$ cat config.mk
export PLATFORM = asap7
export DESIGN_NAME = dmem_arbiter
export DESIGN_NICKNAME = d
export VERILOG_FILES = /design/src/rtl/dmem_arb_pkg.sv /design/src/rtl/dmem_arbiter.sv
export SDC_FILE = /design/constraint.sdc
export NUM_CORES = 1
export LEC_CHECK = 0
export BUFFER_PORTS_ARGS = -buffer_cell BUFx2_ASAP7_75t_R
export CAP_MARGIN = 0
export CORE_MARGIN = 1
export CORE_UTILIZATION = 48
export CORNER = BC
export DETAILED_ROUTE_END_ITERATION = 8
export PLACE_DENSITY = 0.8
export SLEW_MARGIN = 0
export SYNTH_ARGS = -nofsm -noshare
export SYNTH_HDL_FRONTEND = slang
export SYNTH_SLANG_ARGS = --single-unit
$ cat constraint.sdc
# times in ps, capacitances in fF
create_clock -name CLK -period 570 [get_ports CLK]
set_input_delay 28.5 -clock CLK [delete_from_list [all_inputs] [get_ports CLK]]
set_output_delay 28.5 -clock CLK [all_outputs]
set_load 2 [all_outputs]
$ cat src/rtl/dmem_arb_pkg.sv
// Shared types and defaults for the data-memory port arbiter.
package dmem_arb_pkg;

    // Arbiter sequencing states.
    typedef enum logic [1:0] {
        IDLE   = 2'd0,
        ACCESS = 2'd1,
        WAIT   = 2'd2,
        ACK    = 2'd3
    } arb_state_t;

    // Requester identity: core load/store unit (A) or loader/DMA engine (B).
    typedef enum logic {
        REQ_A = 1'b0,
        REQ_B = 1'b1
    } req_id_t;

    // First byte address of the 16-bit peripheral region (region 1).
    localparam logic [31:0] DEFAULT_MEM0_LIMIT = 32'd4096;

    // The requester that is not 'id'.
    function automatic req_id_t other_port(input req_id_t id);
        return (id == REQ_A) ? REQ_B : REQ_A;
    endfunction

endpackage

$ cat src/rtl/dmem_arbiter.sv
// Round-robin arbiter sharing one data-memory port between the core LSU (A)
// and the loader/DMA engine (B), with region-dependent wait states.
// The memory-side bus is driven from registers and is forced to zero
// whenever no access is in flight.
module dmem_arbiter
    import dmem_arb_pkg::*;
#(
    parameter logic [31:0] MEM0_LIMIT = DEFAULT_MEM0_LIMIT,
    parameter int unsigned MEM1_WAIT  = 32'd2
) (
    input  logic        CLK,
    input  logic        RESET_N,
    input  logic        a_req,
    input  logic        a_rw,
    input  logic [31:0] a_addr,
    input  logic [31:0] a_wdata,
    output logic        a_ack,
    output logic [31:0] a_rdata,
    input  logic        b_req,
    input  logic        b_rw,
    input  logic [31:0] b_addr,
    input  logic [31:0] b_wdata,
    output logic        b_ack,
    output logic [31:0] b_rdata,
    output logic        m_valid,
    output logic [31:0] m_addr,
    output logic [31:0] m_wdata,
    output logic        m_rw,
    input  logic [31:0] m_rdata,
    output logic        busy
);

    // Wait counter is wide enough for MEM1_WAIT and never narrower than 1 bit.
    localparam int unsigned      CNT_W    = (MEM1_WAIT > 32'd0) ? $clog2(MEM1_WAIT + 32'd1) : 32'd1;
    localparam logic [CNT_W-1:0] CNT_LOAD = CNT_W'(MEM1_WAIT);
    localparam logic [CNT_W-1:0] CNT_ONE  = CNT_W'(32'd1);
    localparam logic [CNT_W-1:0] CNT_ZERO = CNT_W'(32'd0);

    arb_state_t       state_q;
    req_id_t          last_grant_q;
    req_id_t          winner_q;
    logic [CNT_W-1:0] cnt_q;
    logic             m_valid_q;
    logic [31:0]      m_addr_q;
    logic [31:0]      m_wdata_q;
    logic             m_rw_q;
    logic             a_ack_q;
    logic             b_ack_q;
    logic [31:0]      a_rdata_q;
    logic [31:0]      b_rdata_q;
    logic             busy_q;

    logic             sel_valid_s;
    req_id_t          sel_id_s;
    logic             sel_rw_s;
    logic [31:0]      sel_addr_s;
    logic [31:0]      sel_wdata_s;
    logic             need_wait_s;
    logic             last_access_s;

    // The latched address is held on m_addr_q for the whole access, so the
    // region decision can be taken straight from it.
    assign need_wait_s   = (m_addr_q >= MEM0_LIMIT) && (CNT_LOAD != CNT_ZERO);
    assign last_access_s = ((state_q == ACCESS) && !need_wait_s) ||
                           ((state_q == WAIT) && (cnt_q == CNT_ONE));

    // Decide which port (if any) starts an access at the next edge.
    always_comb begin
        sel_valid_s = 1'b0;
        sel_id_s    = REQ_A;
        case (state_q)
            IDLE: begin
                if (a_req && b_req) begin
                    sel_valid_s = 1'b1;
                    sel_id_s    = other_port(last_grant_q);
                end else if (a_req) begin
                    sel_valid_s = 1'b1;
                    sel_id_s    = REQ_A;
                end else if (b_req) begin
                    sel_valid_s = 1'b1;
                    sel_id_s    = REQ_B;
                end else begin
                    sel_valid_s = 1'b0;
                    sel_id_s    = REQ_A;
                end
            end
            ACK: begin
                // The winner's payload is stale here; only the loser may chain.
                sel_id_s    = other_port(winner_q);
                sel_valid_s = (winner_q == REQ_A) ? b_req : a_req;
            end
            default: begin
                sel_valid_s = 1'b0;
                sel_id_s    = REQ_A;
            end
        endcase
    end

    // Payload mux for the selected port.
    always_comb begin
        sel_rw_s    = 1'b0;
        sel_addr_s  = 32'd0;
        sel_wdata_s = 32'd0;
        if (sel_id_s == REQ_B) begin
            sel_rw_s    = b_rw;
            sel_addr_s  = b_addr;
            sel_wdata_s = b_wdata;
        end else begin
            sel_rw_s    = a_rw;
            sel_addr_s  = a_addr;
            sel_wdata_s = a_wdata;
        end
    end

    // Arbitration FSM, wait-state counter and all registered outputs.
    always_ff @(posedge CLK or negedge RESET_N) begin
        if (!RESET_N) begin
            state_q      <= IDLE;
            last_grant_q <= REQ_B;
            winner_q     <= REQ_A;
            cnt_q        <= CNT_ZERO;
            m_valid_q    <= 1'b0;
            m_addr_q     <= 32'd0;
            m_wdata_q    <= 32'd0;
            m_rw_q       <= 1'b0;
            a_ack_q      <= 1'b0;
            b_ack_q      <= 1'b0;
            a_rdata_q    <= 32'd0;
            b_rdata_q    <= 32'd0;
            busy_q       <= 1'b0;
        end else begin
            a_ack_q <= 1'b0;
            b_ack_q <= 1'b0;
            case (state_q)
                IDLE, ACK: begin
                    if (sel_valid_s) begin
                        state_q   <= ACCESS;
                        winner_q  <= sel_id_s;
                        m_valid_q <= 1'b1;
                        m_addr_q  <= sel_addr_s;
                        m_wdata_q <= sel_wdata_s;
                        m_rw_q    <= sel_rw_s;
                        busy_q    <= 1'b1;
                    end else begin
                        state_q <= IDLE;
                        busy_q  <= 1'b0;
                    end
                end
                ACCESS, WAIT: begin
                    if (last_access_s) begin
                        state_q      <= ACK;
                        cnt_q        <= CNT_ZERO;
                        last_grant_q <= winner_q;
                        m_valid_q    <= 1'b0;
                        m_addr_q     <= 32'd0;
                        m_wdata_q    <= 32'd0;
                        m_rw_q       <= 1'b0;
                        if (winner_q == REQ_A) begin
                            a_ack_q <= 1'b1;
                        end else begin
                            b_ack_q <= 1'b1;
                        end
                        // Read data is captured on the edge closing the access.
                        if (!m_rw_q) begin
                            if (winner_q == REQ_A) begin
                                a_rdata_q <= m_rdata;
                            end else begin
                                b_rdata_q <= m_rdata;
                            end
                        end
                    end else if (state_q == ACCESS) begin
                        state_q <= WAIT;
                        cnt_q   <= CNT_LOAD;
                    end else begin
                        cnt_q <= cnt_q - CNT_ONE;
                    end
                end
                default: begin
                    state_q   <= IDLE;
                    cnt_q     <= CNT_ZERO;
                    m_valid_q <= 1'b0;
                    m_addr_q  <= 32'd0;
                    m_wdata_q <= 32'd0;
                    m_rw_q    <= 1'b0;
                    busy_q    <= 1'b0;
                end
            endcase
        end
    end

    assign a_ack   = a_ack_q;
    assign b_ack   = b_ack_q;
    assign a_rdata = a_rdata_q;
    assign b_rdata = b_rdata_q;
    assign m_valid = m_valid_q;
    assign m_addr  = m_addr_q;
    assign m_wdata = m_wdata_q;
    assign m_rw    = m_rw_q;
    assign busy    = busy_q;

endmodule

# Word-level counts from Yosys, hierarchy flattened
# Index checks and enable logic that the tools add are counted.
dict set report totals {
  register_bits 139
  inputBits 166
}
dict set report classes {
  mux 35
  n_lt_le_gt_ge 1
  eq_ne 7
  n_reduce_logical 13
  add_sub_neg 1
  n_bitwise 2
}
# op count
set ops {}
lappend ops {{two-way mux 32 bit} 5}
lappend ops {{case mux 32 bit (2 select lines)} 2}
lappend ops {{>= comparator 32 x 13 -> 1 bit (second input constant)} 1}
lappend ops {{two-way mux 1 bit} 19}
lappend ops {{two-way mux 2 bit} 4}
lappend ops {{case mux 1 bit (2 select lines)} 4}
lappend ops {{AND reduction 4 bit} 2}
lappend ops {{AND reduction 2 bit} 3}
lappend ops {{equality test 2 x 1 -> 1 bit (second input constant)} 2}
lappend ops {{equality test 2 bit (second input constant)} 2}
lappend ops {{!= test 2 bit (second input constant)} 2}
lappend ops {{case mux 2 bit (2 select lines)} 1}
lappend ops {{OR reduction 2 bit} 2}
lappend ops {{logical AND 1 bit} 3}
lappend ops {{!= test 3 bit (second input constant)} 1}
lappend ops {{zero test 2 bit} 1}
lappend ops {{inverter 1 bit} 2}
lappend ops {{subtractor 2 x 1 -> 2 bit (second input constant)} 1}
lappend ops {{zero test 1 bit} 1}
lappend ops {{logical OR 1 bit} 1}

# Logic depth before layout (Yosys ltp)
# Gate-level depths: netlist (run 1).
dict set report depth {
  word_depth 7
  mapped_depth 8
  mapped_depth_nobuf 5
}

# Worst setup path before layout (run 1)
# No wires, ideal clock.
dict set report synth_path {
  path_kind {flip-flop to flip-flop}
  from {register state_q[1]}
  to {register b_rdata_q[12] (netlist: b_rdata[12])}
  slack_ps 366.7
  setup_ps 14.9
  n_path_buf 3
  required_time_ps 555.1
  arrival_ps 188.4
  path_stages_with_launch 9
  cell_sequence {DFFASRHQNx1 -> BUFx6f -> AND4x1 -> AND5x2 -> NAND3x2 -> NAND2x2 -> BUFx6f -> BUFx6f -> AO32x1}
}
dict set report synth_via {
  elab_chain_cells 4
}
# item line
set synth_lines {}
lappend synth_lines {{from (decl)} dmem_arbiter.sv:39} ;# arb_state_t state_q;
lappend synth_lines {{from (signal assigned)} dmem_arbiter.sv:118} ;# state_q <= IDLE;
lappend synth_lines {{from (signal assigned)} dmem_arbiter.sv:137} ;# state_q <= ACCESS;
lappend synth_lines {{from (signal assigned)} dmem_arbiter.sv:145} ;# state_q <= IDLE;
lappend synth_lines {{equality test 2 x 1 -> 1 bit or equality test 2 bit (tied branches)} {dmem_arbiter.sv:64, dmem_arbiter.sv:134, dmem_arbiter.sv:65}}
lappend synth_lines {{logical AND 1 bit (on tied branches)} {dmem_arbiter.sv:64, dmem_arbiter.sv:65}}
lappend synth_lines {{logical OR 1 bit} dmem_arbiter.sv:64} ;# assign last_access_s = ((state_q == ACCESS) && !need_wait_s) ||
lappend synth_lines {{AND reduction 4 bit (no source line) (*)} n/a}
lappend synth_lines {{to (signal assigned)} dmem_arbiter.sv:168} ;# b_rdata_q <= m_rdata;
lappend synth_lines {{to (decl)} dmem_arbiter.sv:50} ;# logic [31:0] b_rdata_q;
# Mark *: on every way between the ends. The rest lies on a longest branch, timed or not.
# A chain may end at the register's enable or synchronous reset.

# Worst setup path after layout (run 1)
dict set report layout_path {
  from {register state_q[0]}
  to {register m_addr_q[28] (netlist: m_addr[28])}
}
dict set report layout_via {
  elab_chain_cells 5
}
# item line
set layout_lines {}
lappend layout_lines {{equality test 2 bit, or another cell as far along} {dmem_arbiter.sv:71, dmem_arbiter.sv:134}}
lappend layout_lines {{case mux 1 bit (2 select lines), or another cell as far along} dmem_arbiter.sv:71} ;# case (state_q)
lappend layout_lines {{two-way mux 32 bit or logical OR 1 bit (tied branches)} {dmem_arbiter.sv:104, dmem_arbiter.sv:64}}
lappend layout_lines {{two-way mux 32 bit or != test 2 bit (tied branches)} n/a}
lappend layout_lines {{case mux 32 bit (2 select lines) or AND reduction 2 bit (tied branches)} n/a}
lappend layout_lines {{to (signal assigned)} dmem_arbiter.sv:140} ;# m_addr_q <= sel_addr_s;
lappend layout_lines {{to (decl)} dmem_arbiter.sv:44} ;# logic [31:0] m_addr_q;
# Parallel ways exist; a longest one is shown, timed or not. The select of a mux whose other input is x is not followed.

==> results of run 1 <==
-- area by class of cell --
cell class                      instances  area share (%)
Inverter                              141           4.054
Clock inverter                         12          0.6997
Sequential cell                       139           34.64
Tie cell                              139           3.997
Multi-Input combinational cell        436           28.41
Timing Repair Buffer                  488           23.63
Tap cell                              110           2.109
Clock buffer                           20           2.463
-- where the power goes --
| part | switching [W] | total [W] | internal, W | leakage [nW] |
|---|---|---|---|---|
| combinational | 0.000606 | 0.00123 | 0.000622 | 50.7 |
| clock | 0.000159 | 0.000354 | 0.000195 | 4.32 |
| sequential | 0.000108 | 0.000711 | 0.000603 | 15.5 |
| total | 0.000873 | 0.00229 | 0.00142 | 70.5 |
-- cells in the mapped netlist (3+ instances only) --
cell type                  n  area share (%)
OR3x1_ASAP7_75t_R          3            0.24
AOI21x1_ASAP7_75t_R        3            0.32
AND3x1_ASAP7_75t_R       131              11
AO22x1_ASAP7_75t_R        45             5.5
AND4x1_ASAP7_75t_R         4            0.38
NAND2x1_ASAP7_75t_R        5            0.40
AO32x1_ASAP7_75t_R        62             6.7
OAI21x1_ASAP7_75t_R        3            0.32
INVx1_ASAP7_75t_R        141             5.7
AO21x1_ASAP7_75t_R        91             7.4
NOR2x1_ASAP7_75t_R        64             5.2
BUFx3_ASAP7_75t_R          3            0.24
BUFx6f_ASAP7_75t_R         9             1.2
BUFx2_ASAP7_75t_R         62             4.2
AND2x2_ASAP7_75t_R         8            0.65
DFFASRHQNx1_ASAP7_75t_R  139              49
-- repair_timing --
| action | 4_1_cts | 5_1_grt |
|---|---|---|
| endpoints found under the hold margin | 140 | 7 |
| resized for setup | 0 | 0 |
| hold buffers | 179 | 5 |
-- registers in the layout, summed over array words and instances (netlist names) --
name and cells:
a_ack 1, a_rdata 32, b_ack 1, b_rdata 32, busy 1, cnt_q 2
last_grant_q 1, m_addr 32, m_rw 1, m_valid 1, m_wdata 32, state_q 2
winner_q 1
-- worst min-delay path: cells and delay by family --
family | cells | cell delay [ps]
compound gates | 2 | 26
buf+inv | 1 | 10
simple gates | 1 | 10
-- cell families (layout without fill, tap and decap cells) --
kind of cell / after synthesis / in the layout
simple gates: 225 / 225
buf+inv: 215 / 661
compound gates: 210 / 210
flops: 139 / 139
other cells: 1 / 139
xor+xnor: 1 / 1
-- stage by stage --
| step | cell area [um^2] | utilization [%] | setup slack, ps | hold slack, ps | total power [W] |
|---|---|---|---|---|---|
| after floorplan | 114.2 | - | 366.7 | 2.708 | 0.001576 |
| after global placement | 133.7 | 60.17 | 223.1 | 38.29 | 0.001840 |
| after detailed placement | 133.9 | 60.28 | 220.7 | 38.90 | 0.001852 |
| after CTS | 151.7 | 68.32 | 204.6 | 0.06869 | 0.002285 |
| after global routing | 152.1 | 68.48 | 157.9 | 0.1196 | 0.002368 |
| final | 152.1 | 68.48 | 163.1 | 1.227 | 0.002292 |
-- routing by layer --
layer	routed length, um	up-vias	track usage [%]
M7	0	-	0
M6	0	2	0
M5	167	4	4.330
M4	484	186	6.077
M3	1405	950	24.10
M2	910	5215	26.72
M1	-	3707	-
-- path summary, 6_finish.rpt --
path	endpoint	slack (ps)	depth (start not counted)
min in group asynchronous	m_wdata[10]	4	3
worst max-delay path	m_addr[28]	163	7
worst min-delay path	m_addr[6]	1	4
worst max register to register	m_addr[28]	163	7
worst min register to register	m_valid	39	1
max in group asynchronous	a_rdata[27]	416	4
==> out/qor.log, run 1 <==
[run_status] run status finished clean
[drt] ANT nets after route 0
[timing] relative max-transition margin 34.78%
[synthesis] library cells used by synthesis 29
[critical_path] Buffers & Inverters on Critical Path 3
[synthesis] Synth Instances 791
[timing] final clock period utilization by the worst path 71.38%
[critical_path] ordered list of cells on the worst path INVx1, AO211x2, NAND2x1, BUFx6f, AO21x1, BUFx2, AO21x1
[floorplanning] initial core utilization 48.71%
[drt] total number of vias 10064
[critical_path] cell repeated most along the worst path AO21x1_ASAP7_75t_R
[global_route] global-route total usage across every layer 12.38%
[timing] setup total negative slack 0 ps
[clock_network] Max Root-Sink Buffers 2
[drt] number of DRC markers in iteration 0 319
[power] Pwr per Cell Area 15070 nW/um^2
[critical_path] CP Class reg -> reg
[critical_path] Crit-path slowest cell NAND2x1_ASAP7_75t_R
[drt] Avg WL per Cell 1.999 um
[drt] number of iterations in the first detailed-routing pass 4
[synthesis] Mean Syn Cell Area 0.1368 um^2
[layout] combined flip-flop and latch cell area 52.69 um^2
[global_route] overall overflow remaining after global route 0
[synthesis] area share of fa/ha/maj cells after synthesis 0%
[placed_design] Final HPWL DP 1920 um
[run] Max Cap Violations 0
[layout] most used cells in the layout excluding fill and tap cells BUFx2_ASAP7_75t_R, INVx1_ASAP7_75t_R, DFFASRHQNx1_ASAP7_75t_R, TIEHIx1_ASAP7_75t_R, AND3x1_ASAP7_75t_R
[layout] Antenna Diode Count 0
[synthesis] warning count from the yosys run 1
[hold_path] type of the tightest min-delay check in -> reg
[synthesis] area fraction in compound gates after synthesis 20.98%
[synthesis] sequential fraction of the synthesis area 48.70%
[floorplanning] overall die area 289.4 um^2
[critical_path] required time at the worst-slack endpoint 617 ps
[critical_path] maximum net fanout on the critical path 66
[timing] number of endpoints with negative hold slack in the final report 0
[timing] Min Clock Period, post-route 406.9 ps
[layout] share of post-route cells with drive strength above 1 39.35%
[critical_path] nature of the critical path endpoint flip-flop
[drt] DRC errors left 0
[floorplanning] ports placed on the boundary 299
[layout] fill cell count 1109
[critical_path] crit path launch type flip-flop
[clock_network] TritonCTS clock tree built
[layout] Cell Count, Final, Fillers Out 1485
[clock_network] number of clock buffers inserted by TritonCTS 17
[clock_network] clock latency at the later pin of the worst-skew pair 62 ps
[clock_network] Reg clk slew, reported paths 12 ps
[floorplanning] die boundary height 17.01 um
[clock_network] post-CTS setup buffer count 0
[placed_design] placer congestion estimate 0.5591
[global_route] wire length of the first global-routing pass 4630 um
[critical_path] Crit path max-delay family simple AND/OR/NAND/NOR gates
[floorplanning] horizontal die dimension 17.01 um
[critical_path] slowest stage delay, CP 108 ps
[synthesis] Most used DFF post-synth DFFASRHQNx1_ASAP7_75t_R
[layout] final net count 1528
[placed_design] number of I/O port buffers 298
[synthesis] parity-gate share of the synthesized area counting xor and xnor cells 0.1482%
[critical_path] Critical Path AT 454 ps
[synthesis] simple-gate area share of the yosys netlist 18.80%
[synthesis] largest family of logic cells by synthesized area compound AO/OA/AOI/OAI gates
[power] VDD IR max 3.960 mV
[timing] Slew @ Worst Pin 208.7 ps
[clock_network] total number of clock tree sinks 139
[layout] most common library cell in the layout ignoring fill and taps BUFx2_ASAP7_75t_R
[hold_path] hold path startpoint a_addr[6]
[clock_network] H-tree depth reported by CTS 4
[drt] total wirelength of the detailed-routed design 2968 um
[timing] Max Transition Viols Final 0
[floorplanning] CORE AREA 222.1 um^2
[clock_network] Root Buffer Master BUFx4_ASAP7_75t_R
[power] P_leak 70.54 nW
[timing] final setup skew 5.073 ps
[global_route] number of global-route vias before repair 9461
[synthesis] Post-Synthesis Cell Area 108.2 um^2
[critical_path] Reg-to-Reg Start state_q[0]
[layout] growth of design area from synthesis to finish 40.59%
[synthesis] register bit count reported by yosys 139
[placed_design] Placed Instances 1269
[critical_path] startpoint of the worst setup timing path state_q[0]
[timing] endpoints failing setup 0
[timing] RSZ-0062 raised after global routing false
[global_route] largest net degree at the start of global routing 73
[timing] timing-limited maximum frequency 2458 MHz
[floorplanning] Std-Cell Rows 55
[drt] via density per instance 6.777
[synthesis] fraction of registers with async set or reset after synthesis 100.0%
[layout] combined area of the multi-input logic cells 43.22 um^2
No activity file was read; power rests on OpenSTA's default activity.
==> inputs of run 2 (changes only) <==
ABC_AREA = 1   (was not set)
PLACE_DENSITY = 0.81   (was 0.8)
clock period = 370 ps   (was 570 ps; I/O delays follow)
==> run 2 against run 1 <==
  * Hold slack better by 1.9 ps
  * Clock skew is 0.39 ps higher
  * Total power is 90% higher
  * Clock-buffer cell count is 1 lower
  * First-iteration DRC count is 39% lower
  * Sequential share of layout area is 6.7 points lower
  * Non-clock buffer count is 215 higher
  * Synthesized cell count is 24% higher
  * Via count is 16% higher
  * Wire length is 18% higher
  * Cell area is 24% higher
  * Setup slack worse by 93 ps
==> out/qor.log, run 2 <==
[run_status] run status finished clean
[layout] growth of design area from synthesis to finish 46.22%
[layout] Cell Count, Final, Fillers Out 1908 [+28%]
[critical_path] maximum net fanout on the critical path 66 [unchanged]
[layout] most used cells in the layout excluding fill and tap cells BUFx2_ASAP7_75t_R, INVx1_ASAP7_75t_R, OAI21x1_ASAP7_75t_R
[floorplanning] overall die area 338.2 um^2 [+17%]
[timing] Slew @ Worst Pin 241.7 ps [+33.04 ps]
[power] Pwr per Cell Area 23090 nW/um^2 [+53%]
[timing] number of endpoints with negative hold slack in the final report 0 [unchanged]
[clock_network] Reg clk slew, reported paths 14 ps [+2 ps]
[timing] setup total negative slack 0 ps [unchanged]
[layout] summed area of non-filler cells in the final layout 188.6 um^2 [+24%]
[clock_network] Max Root-Sink Buffers 2 [unchanged]
[timing] RSZ-0062 raised after global routing false
[floorplanning] horizontal die dimension 18.39 um [+8.1%]
[drt] number of DRC markers in iteration 0 196 [-39%]
[synthesis] register bit count reported by yosys 139 [unchanged]
[layout] final net count 1943 [+27%]
[drt] max layer used M5
[placed_design] placer congestion estimate 0.5533 [-1.0%]
[placed_design] cell area after placement 155.2 um^2 [+16%]
[layout] Antenna Diode Count 0 [unchanged]
[layout] share of the core filled with cells in the final layout 71.14% [+2.7 points]
[timing] endpoints failing setup 0 [unchanged]
[clock_network] total number of clock tree sinks 139 [unchanged]
[hold_path] type of the tightest min-delay check in -> reg
[global_route] largest net degree at the start of global routing 70 [-4.1%]
[drt] via density per instance 6.105 [-9.9%]
[synthesis] warning count from the yosys run 1 [unchanged]
[clock_network] clock latency at the later pin of the worst-skew pair 63 ps [about the same]
[synthesis] Most used DFF post-synth DFFASRHQNx1_ASAP7_75t_R
[synthesis] cell taking the most area after synthesis DFFASRHQNx1_ASAP7_75t_R
[critical_path] logic depth of the worst register-to-register path 10 [+3]
[global_route] number of global-route vias before repair 11033 [+17%]
[timing] Min Clock Period, post-route 299.7 ps [-107.2 ps]
[clock_network] Root Buffer Master BUFx4_ASAP7_75t_R
[critical_path] nature of the critical path endpoint flip-flop
[synthesis] Synth Instances 984 [+24%]
[hold_path] Worst Hold Depth 5 [+1]
[floorplanning] die boundary height 18.39 um [+8.1%]
[timing] timing-limited maximum frequency 3337 MHz [+36%]
[placed_design] Final HPWL DP 2138 um [+11%]
[timing] final clock period utilization by the worst path 81.00% [+9.6 points]
[layout] most common library cell in the layout ignoring fill and taps BUFx2_ASAP7_75t_R
[clock_network] post-CTS setup buffer count 0 [unchanged]
[global_route] wire length of the first global-routing pass 5385 um [+16%]
[global_route] overall overflow remaining after global route 0 [unchanged]
[power] internal power contribution 0.002421 W [+71%]
[synthesis] top cells by instance count after synthesis INVx1_ASAP7_75t_R, OAI21x1_ASAP7_75t_R, DFFASRHQNx1_ASAP7_75t_R, NAND2x1_ASAP7_75t_R, NOR2x1_ASAP7_75t_R
[drt] M4 routed WL 490 um [+1.2%]
[timing] Max Transition Viols Final 0 [unchanged]
[critical_path] required time at the worst-slack endpoint 416 ps [-201 ps]
[power] post-route total power 0.004354 W [+90%]
[global_route] global-route total usage across every layer 12.11% [-0.27 points]
[floorplanning] ports placed on the boundary 299 [unchanged]
[drt] DRC errors left 0 [unchanged]
[power] switching power 0.001932 W [+120%]
[floorplanning] Std-Cell Rows 60 [+9.1%]
[synthesis] most common cell in the synthesized netlist INVx1_ASAP7_75t_R
[floorplanning] initial core utilization 48.65% [-0.058 points]
[power] P_leak 93.40 nW [+32%]
[synthesis] most area-consuming cells after synthesis DFFASRHQNx1_ASAP7_75t_R, OAI21x1_ASAP7_75t_R, INVx1_ASAP7_75t_R
[clock_network] Resized Gates After CTS 0 [unchanged]
[synthesis] library cells used by synthesis 25 [-14%]
[clock_network] H-tree depth reported by CTS 4 [unchanged]
[placed_design] Placed Instances 1490 [+17%]
[power] VDD IR max 8.308 mV [+110%]
[clock_network] number of clock buffers inserted by TritonCTS 17 [unchanged]
[drt] number of iterations in the first detailed-routing pass 4 [unchanged]
[power] share of total power in sequential cells 26.8% [-4.2 points]
[floorplanning] CORE AREA 265.1 um^2 [+19%]
[timing] relative max-transition margin 24.46% [-10 points]
[drt] Avg WL per Cell 1.843 um [-7.8%]
[critical_path] Critical Path AT 346 ps [-108 ps]
[placed_design] number of I/O port buffers 298 [unchanged]
[power] clock network fraction of design power 13.0% [-2.4 points]
[synthesis] sequential fraction of the synthesis area 40.86% [-7.8 points]
[power] switching share of total power 44.38% [+6.3 points]
[timing] final setup skew 5.463 ps [+0.3900 ps]
[layout] share of post-route cells with drive strength above 1 41.89% [+2.5 points]
[synthesis] Post-Synthesis Cell Area 129.0 um^2 [+19%]
[synthesis] Mean Syn Cell Area 0.1311 um^2 [-4.2%]
[power] combinational share of power 60.2% [+6.7 points]
[drt] M2 wire length 1051 um [+15%]
[critical_path] crit path launch type flip-flop
[synthesis] post-synth top area share 40.86% [-7.8 points]
[clock_network] TritonCTS clock tree built
[run] Max Cap Violations 0 [unchanged]
[synthesis] fraction of registers with async set or reset after synthesis 100.0% [unchanged]
[drt] WL M3 1789 um [+27%]
[drt] ANT nets after route 0 [unchanged]
[drt] total number of vias 11649 [+16%]
[drt] total wirelength of the detailed-routed design 3517 um [+18%]
[critical_path] CP Class reg -> reg
[run 2: cell count changes in the layout (fill, tap and decap cells not counted), moves of 61 or more]
| cell | change |
|---|---|
| BUFx2_ASAP7_75t_R | +202 |
| OAI21x1_ASAP7_75t_R | +195 |
| AND3x1_ASAP7_75t_R | -130 |
| INVx1_ASAP7_75t_R | +128 |
| AO21x1_ASAP7_75t_R | -85 |
| NAND2x1_ASAP7_75t_R | +74 |
| AOI21x1_ASAP7_75t_R | +64 |
| NAND3x1_ASAP7_75t_R | +64 |
| AO32x1_ASAP7_75t_R | -61 |
[run 2: final cells by class]
type / instances / area, um^2
fillers: 1086 / 76.50
clock inverters: 11 / 1.239
repair buffers: 703 / 52.15
well taps: 120 / 3.499
clock buffers: 19 / 3.835
flip-flops and latches: 139 / 52.69
tie cells: 139 / 6.080
inverters: 274 / 12.06
multi-input cells: 503 / 57.01
[run 2: cells by family (layout without fill, tap and decap cells)]
kind of cell	Yosys count	count (layout)	synth area share, %
buffers and inverters	341	1007	14.96
AO/OA/AOI/OAI	274	274	24.61
AND/OR/NAND/NOR	228	228	19.41
flip-flops	139	139	40.86
other	1	139	0.03392
XOR/XNOR	1	1	0.1244
[run 2: power groups by stage]
stage | clock [W] | sequential [W] | combinational, W
6_report | 0.000565 | 0.00117 | 0.00262
5_1_grt | 0.000585 | 0.00118 | 0.00272
4_1_cts | 0.000567 | 0.00117 | 0.00243
3_5_place_dp | 0 | 0.00118 | 0.00214
3_3_place_gp | 0 | 0.00117 | 0.00212
2_1_floorplan | 0 | 0.00115 | 0.00174
[run 2: timing repair]
action,CTS,global route
setup endpoints to repair,0,0
hold endpoints to repair,188,22
hold buffers,306,82
[run 2: worst paths after layout]
kind                                to  slack (ps)         from
max                        m_wdata[29]          70   state_q[0]
min                        a_rdata[23]           3  m_rdata[23]
max reg2reg                m_wdata[29]          70   state_q[0]
min reg2reg                b_rdata[25]          46  b_rdata[25]
max in group asynchronous   m_addr[19]         276      RESET_N
min in group asynchronous   m_wdata[8]          14      RESET_N
[run 2: through the flow]
step           setup slack [ps]  hold slack [ps]
2_1_floorplan             170.6           -7.292
3_3_place_gp              125.7            37.83
3_5_place_dp              122.3            38.03
4_1_cts                   100.4           -20.49
5_1_grt                   69.14           0.8841
6_report                  70.31            3.115
[run 2: worst max-delay path: stages (launching register included)]
cell,delay (ps)
DFFASRHQNx1_ASAP7_75t_R,54
INVx1_ASAP7_75t_R,19
NAND2x1_ASAP7_75t_R,16
OR2x2_ASAP7_75t_R,21
NAND2x2_ASAP7_75t_R,7
BUFx6f_ASAP7_75t_R,21
NOR2x1_ASAP7_75t_R,26
OAI21x1_ASAP7_75t_R,10
BUFx2_ASAP7_75t_R,21
OAI21x1_ASAP7_75t_R,5
BUFx2_ASAP7_75t_R,16
[run 2: metal layers]
layer | up-vias | track usage, %
M1 | 4409 | -
M2 | 6130 | 25.67
M3 | 926 | 24.26
M4 | 184 | 5.117
M5 | 0 | 4.564
M6 | 0 | 0
M7 | - | 0
==> inputs of run 3 (changes only) <==
clock period = 260 ps   (was 370 ps; I/O delays follow)
==> run 3 against run 2 <==
  * The run now ends with negative setup slack unresolved
  * Clock power up 51%
  * Wire length up 13%
  * Sequential share of layout area down 1.5 points
  * Setup slack worse by 87 ps
  * First-iteration DRC count up 20%
  * Flip-flop and latch count unchanged
  * Critical path depth up 1
  * Combinational power up 45%
  * Critical path type unchanged
  * Highest routed layer unchanged
==> out/qor.log, run 3 (synthesized netlist as in run 2, its figures left out) <==
[timing] Max Transition Viols Final 0 [unchanged]
[hold_path] type of the tightest min-delay check in -> reg
[drt] number of DRC markers in iteration 0 235 [+20%]
[global_route] wire length of the first global-routing pass 5408 um [+0.43%]
[layout] combined area of the multi-input logic cells 57.01 um^2 [unchanged]
[clock_network] total number of clock tree sinks 139 [unchanged]
[critical_path] reg2reg setup slack -17 ps [-87 ps]
[run_status] violations in the final reports negative setup slack
[critical_path] logic depth of the worst register-to-register path 11 [+1]
[layout] Antenna Diode Count 0 [unchanged]
[global_route] overall overflow remaining after global route 0 [unchanged]
[critical_path] required time at the worst-slack endpoint 308 ps [-108 ps]
[critical_path] maximum net fanout on the critical path 45 [-32%]
[clock_network] clock latency at the later pin of the worst-skew pair 64 ps [about the same]
[run] Max Cap Violations 0 [unchanged]
[critical_path] nature of the critical path endpoint flip-flop
[timing] Min Clock Period, post-route 276.9 ps [-22.83 ps]
[power] VDD IR max 14.91 mV [+79%]
[floorplanning] CORE AREA 265.1 um^2 [unchanged]
[drt] total wirelength of the detailed-routed design 3969 um [+13%]
[global_route] global-route total usage across every layer 12.24% [+0.13 points]
[drt] via density per instance 6.266 [+2.6%]
[layout] Cell Count, Final, Fillers Out 2010 [+5.3%]
[drt] ANT nets after route 0 [unchanged]
[clock_network] TritonCTS clock tree built
[placed_design] Final HPWL DP 2227 um [+4.1%]
[placed_design] post-place setup slack 45.40 ps [-76.87 ps]
[layout] fill cell count 964 [-11%]
[power] P_leak 100.8 nW [+8.0%]
[clock_network] Root Buffer Master BUFx4_ASAP7_75t_R
[layout] growth of design area from synthesis to finish 54.51%
[placed_design] number of I/O port buffers 298 [unchanged]
[layout] most used cells in the layout excluding fill and tap cells BUFx2_ASAP7_75t_R, INVx1_ASAP7_75t_R, OAI21x1_ASAP7_75t_R
[clock_network] Max Root-Sink Buffers 2 [unchanged]
[clock_network] Reg clk slew, reported paths 14 ps [about the same]
[floorplanning] horizontal die dimension 18.39 um [unchanged]
[drt] Avg WL per Cell 1.975 um [+7.1%]
[layout] most common library cell in the layout ignoring fill and taps BUFx2_ASAP7_75t_R
[timing] number of endpoints with negative hold slack in the final report 0 [unchanged]
[floorplanning] overall die area 338.2 um^2 [unchanged]
[timing] final setup skew 5.209 ps [-0.2541 ps]
[critical_path] Reg-to-Reg Start state_q[1]
[critical_path] crit path launch type flip-flop
[drt] number of iterations in the first detailed-routing pass 4 [unchanged]
[timing] Slew @ Worst Pin 162.8 ps [-78.97 ps]
[floorplanning] die boundary height 18.39 um [unchanged]
[critical_path] startpoint of the worst setup timing path state_q[1]
[layout] final net count 2043 [+5.1%]
[critical_path] worst setup path endpoint m_wdata[23]
[placed_design] Placed Instances 1502 [+0.81%]
[floorplanning] Std-Cell Rows 60 [unchanged]
[global_route] largest net degree at the start of global routing 66 [-5.7%]
[layout] share of post-route cells with drive strength above 1 45.03% [+3.1 points]
[timing] endpoints failing setup 20 [+20]
[critical_path] Critical Path AT 325 ps [-21 ps]
[layout] combined flip-flop and latch cell area 52.69 um^2 [unchanged]
[timing] relative max-transition margin 49.14% [+25 points]
[timing] final clock period utilization by the worst path 106.5% [+25 points]
[critical_path] CP Class reg -> reg
[clock_network] H-tree depth reported by CTS 4 [unchanged]
[drt] total number of vias 12595 [+8.1%]
[global_route] number of global-route vias before repair 11056 [+0.21%]
[timing] timing-limited maximum frequency 3612 MHz [+8.2%]
[drt] DRC errors left 0 [unchanged]
[power] Pwr per Cell Area 31700 nW/um^2 [+37%]
[clock_network] number of clock buffers inserted by TritonCTS 17 [unchanged]
[timing] worst path setup slack after routing -16.86 ps [-87.17 ps]
[floorplanning] ports placed on the boundary 299 [unchanged]
[critical_path] worst r2r dst m_wdata[23]
[clock_network] Resized Gates After CTS 0 [unchanged]
[placed_design] placer congestion estimate 0.5696 [+2.9%]
[floorplanning] initial core utilization 48.65% [unchanged]
[run_status] run status complete, but fails checks
## run 3: power breakdown
group	total [W]	leakage, nW	internal (W)	switching [W]
registers	0.00167	16.2	0.00140	0.000266
logic	0.00380	79.9	0.00159	0.00220
clock network	0.000853	4.75	0.000449	0.000404
total	0.00632	101	0.00344	0.00287
## run 3: routing by layer
layer	vias up	wire length (um)	track usage, %
M7	-	0	0
M6	0	0	0
M1	4611	-	-
M5	0	200	3.760
M3	1102	2083	25.50
M2	6675	1164	25.70
M4	207	520	4.991
## run 3: timing repair
item | CTS | global route
hold buffers | 312 | 159
endpoints found under the setup margin | 0 | 21
setup buffers | 0 | 8
endpoints found under the hold margin | 163 | 45
## run 3: stage by stage
step / hold WS, ps / TNS [ps] / total power (W) / instance area [um^2] / util, %
6_report: 0.9461 / -151.2 / 0.006315 / 199.3 / 75.17
5_1_grt: -0.008542 / -130.8 / 0.006498 / 199.3 / 75.17
4_1_cts: -26.31 / 0 / 0.005952 / 186.9 / 70.52
3_5_place_dp: 25.51 / 0 / 0.004765 / 157.3 / 59.35
3_3_place_gp: 26.42 / 0 / 0.004724 / 157.3 / 59.35
2_1_floorplan: -12.79 / 0 / 0.004113 / 135.0 / -
## run 3: final cells by class
class | count | area share, %
inverters | 274 | 6.052
multi-input cells | 503 | 28.61
well taps | 120 | 1.756
tie cells | 139 | 3.051
flip-flops and latches | 139 | 26.45
clock buffers | 19 | 1.895
clock inverters | 13 | 1.559
repair buffers | 803 | 30.63
## run 3: worst min-delay path by stage
| stage | cells after the start | from | end |
|---|---|---|---|
| final | 7 | a_addr[2] | m_addr[2] |
| after detailed placement | 1 | RESET_N | b_rdata[4] |
| after global placement | 1 | RESET_N | b_rdata[4] |
| after global routing | 7 | a_addr[18] | m_addr[18] |
| after CTS | 5 | b_addr[11] | m_addr[11] |
| after floorplan | 0 | RESET_N | last_grant_q |
## run 3: critical path, cell delays in order (launching register included)
cell	delay (ps)
DFFASRHQNx1_ASAP7_75t_R	50
BUFx3_ASAP7_75t_R	19
INVx2_ASAP7_75t_R	9
NAND2x1_ASAP7_75t_R	10
OR2x2_ASAP7_75t_R	22
BUFx6f_ASAP7_75t_R	21
BUFx6f_ASAP7_75t_R	37
AOI21x1_ASAP7_75t_R	12
OAI21x1_ASAP7_75t_R	8
BUFx2_ASAP7_75t_R	17
OAI21x1_ASAP7_75t_R	6
BUFx2_ASAP7_75t_R	16
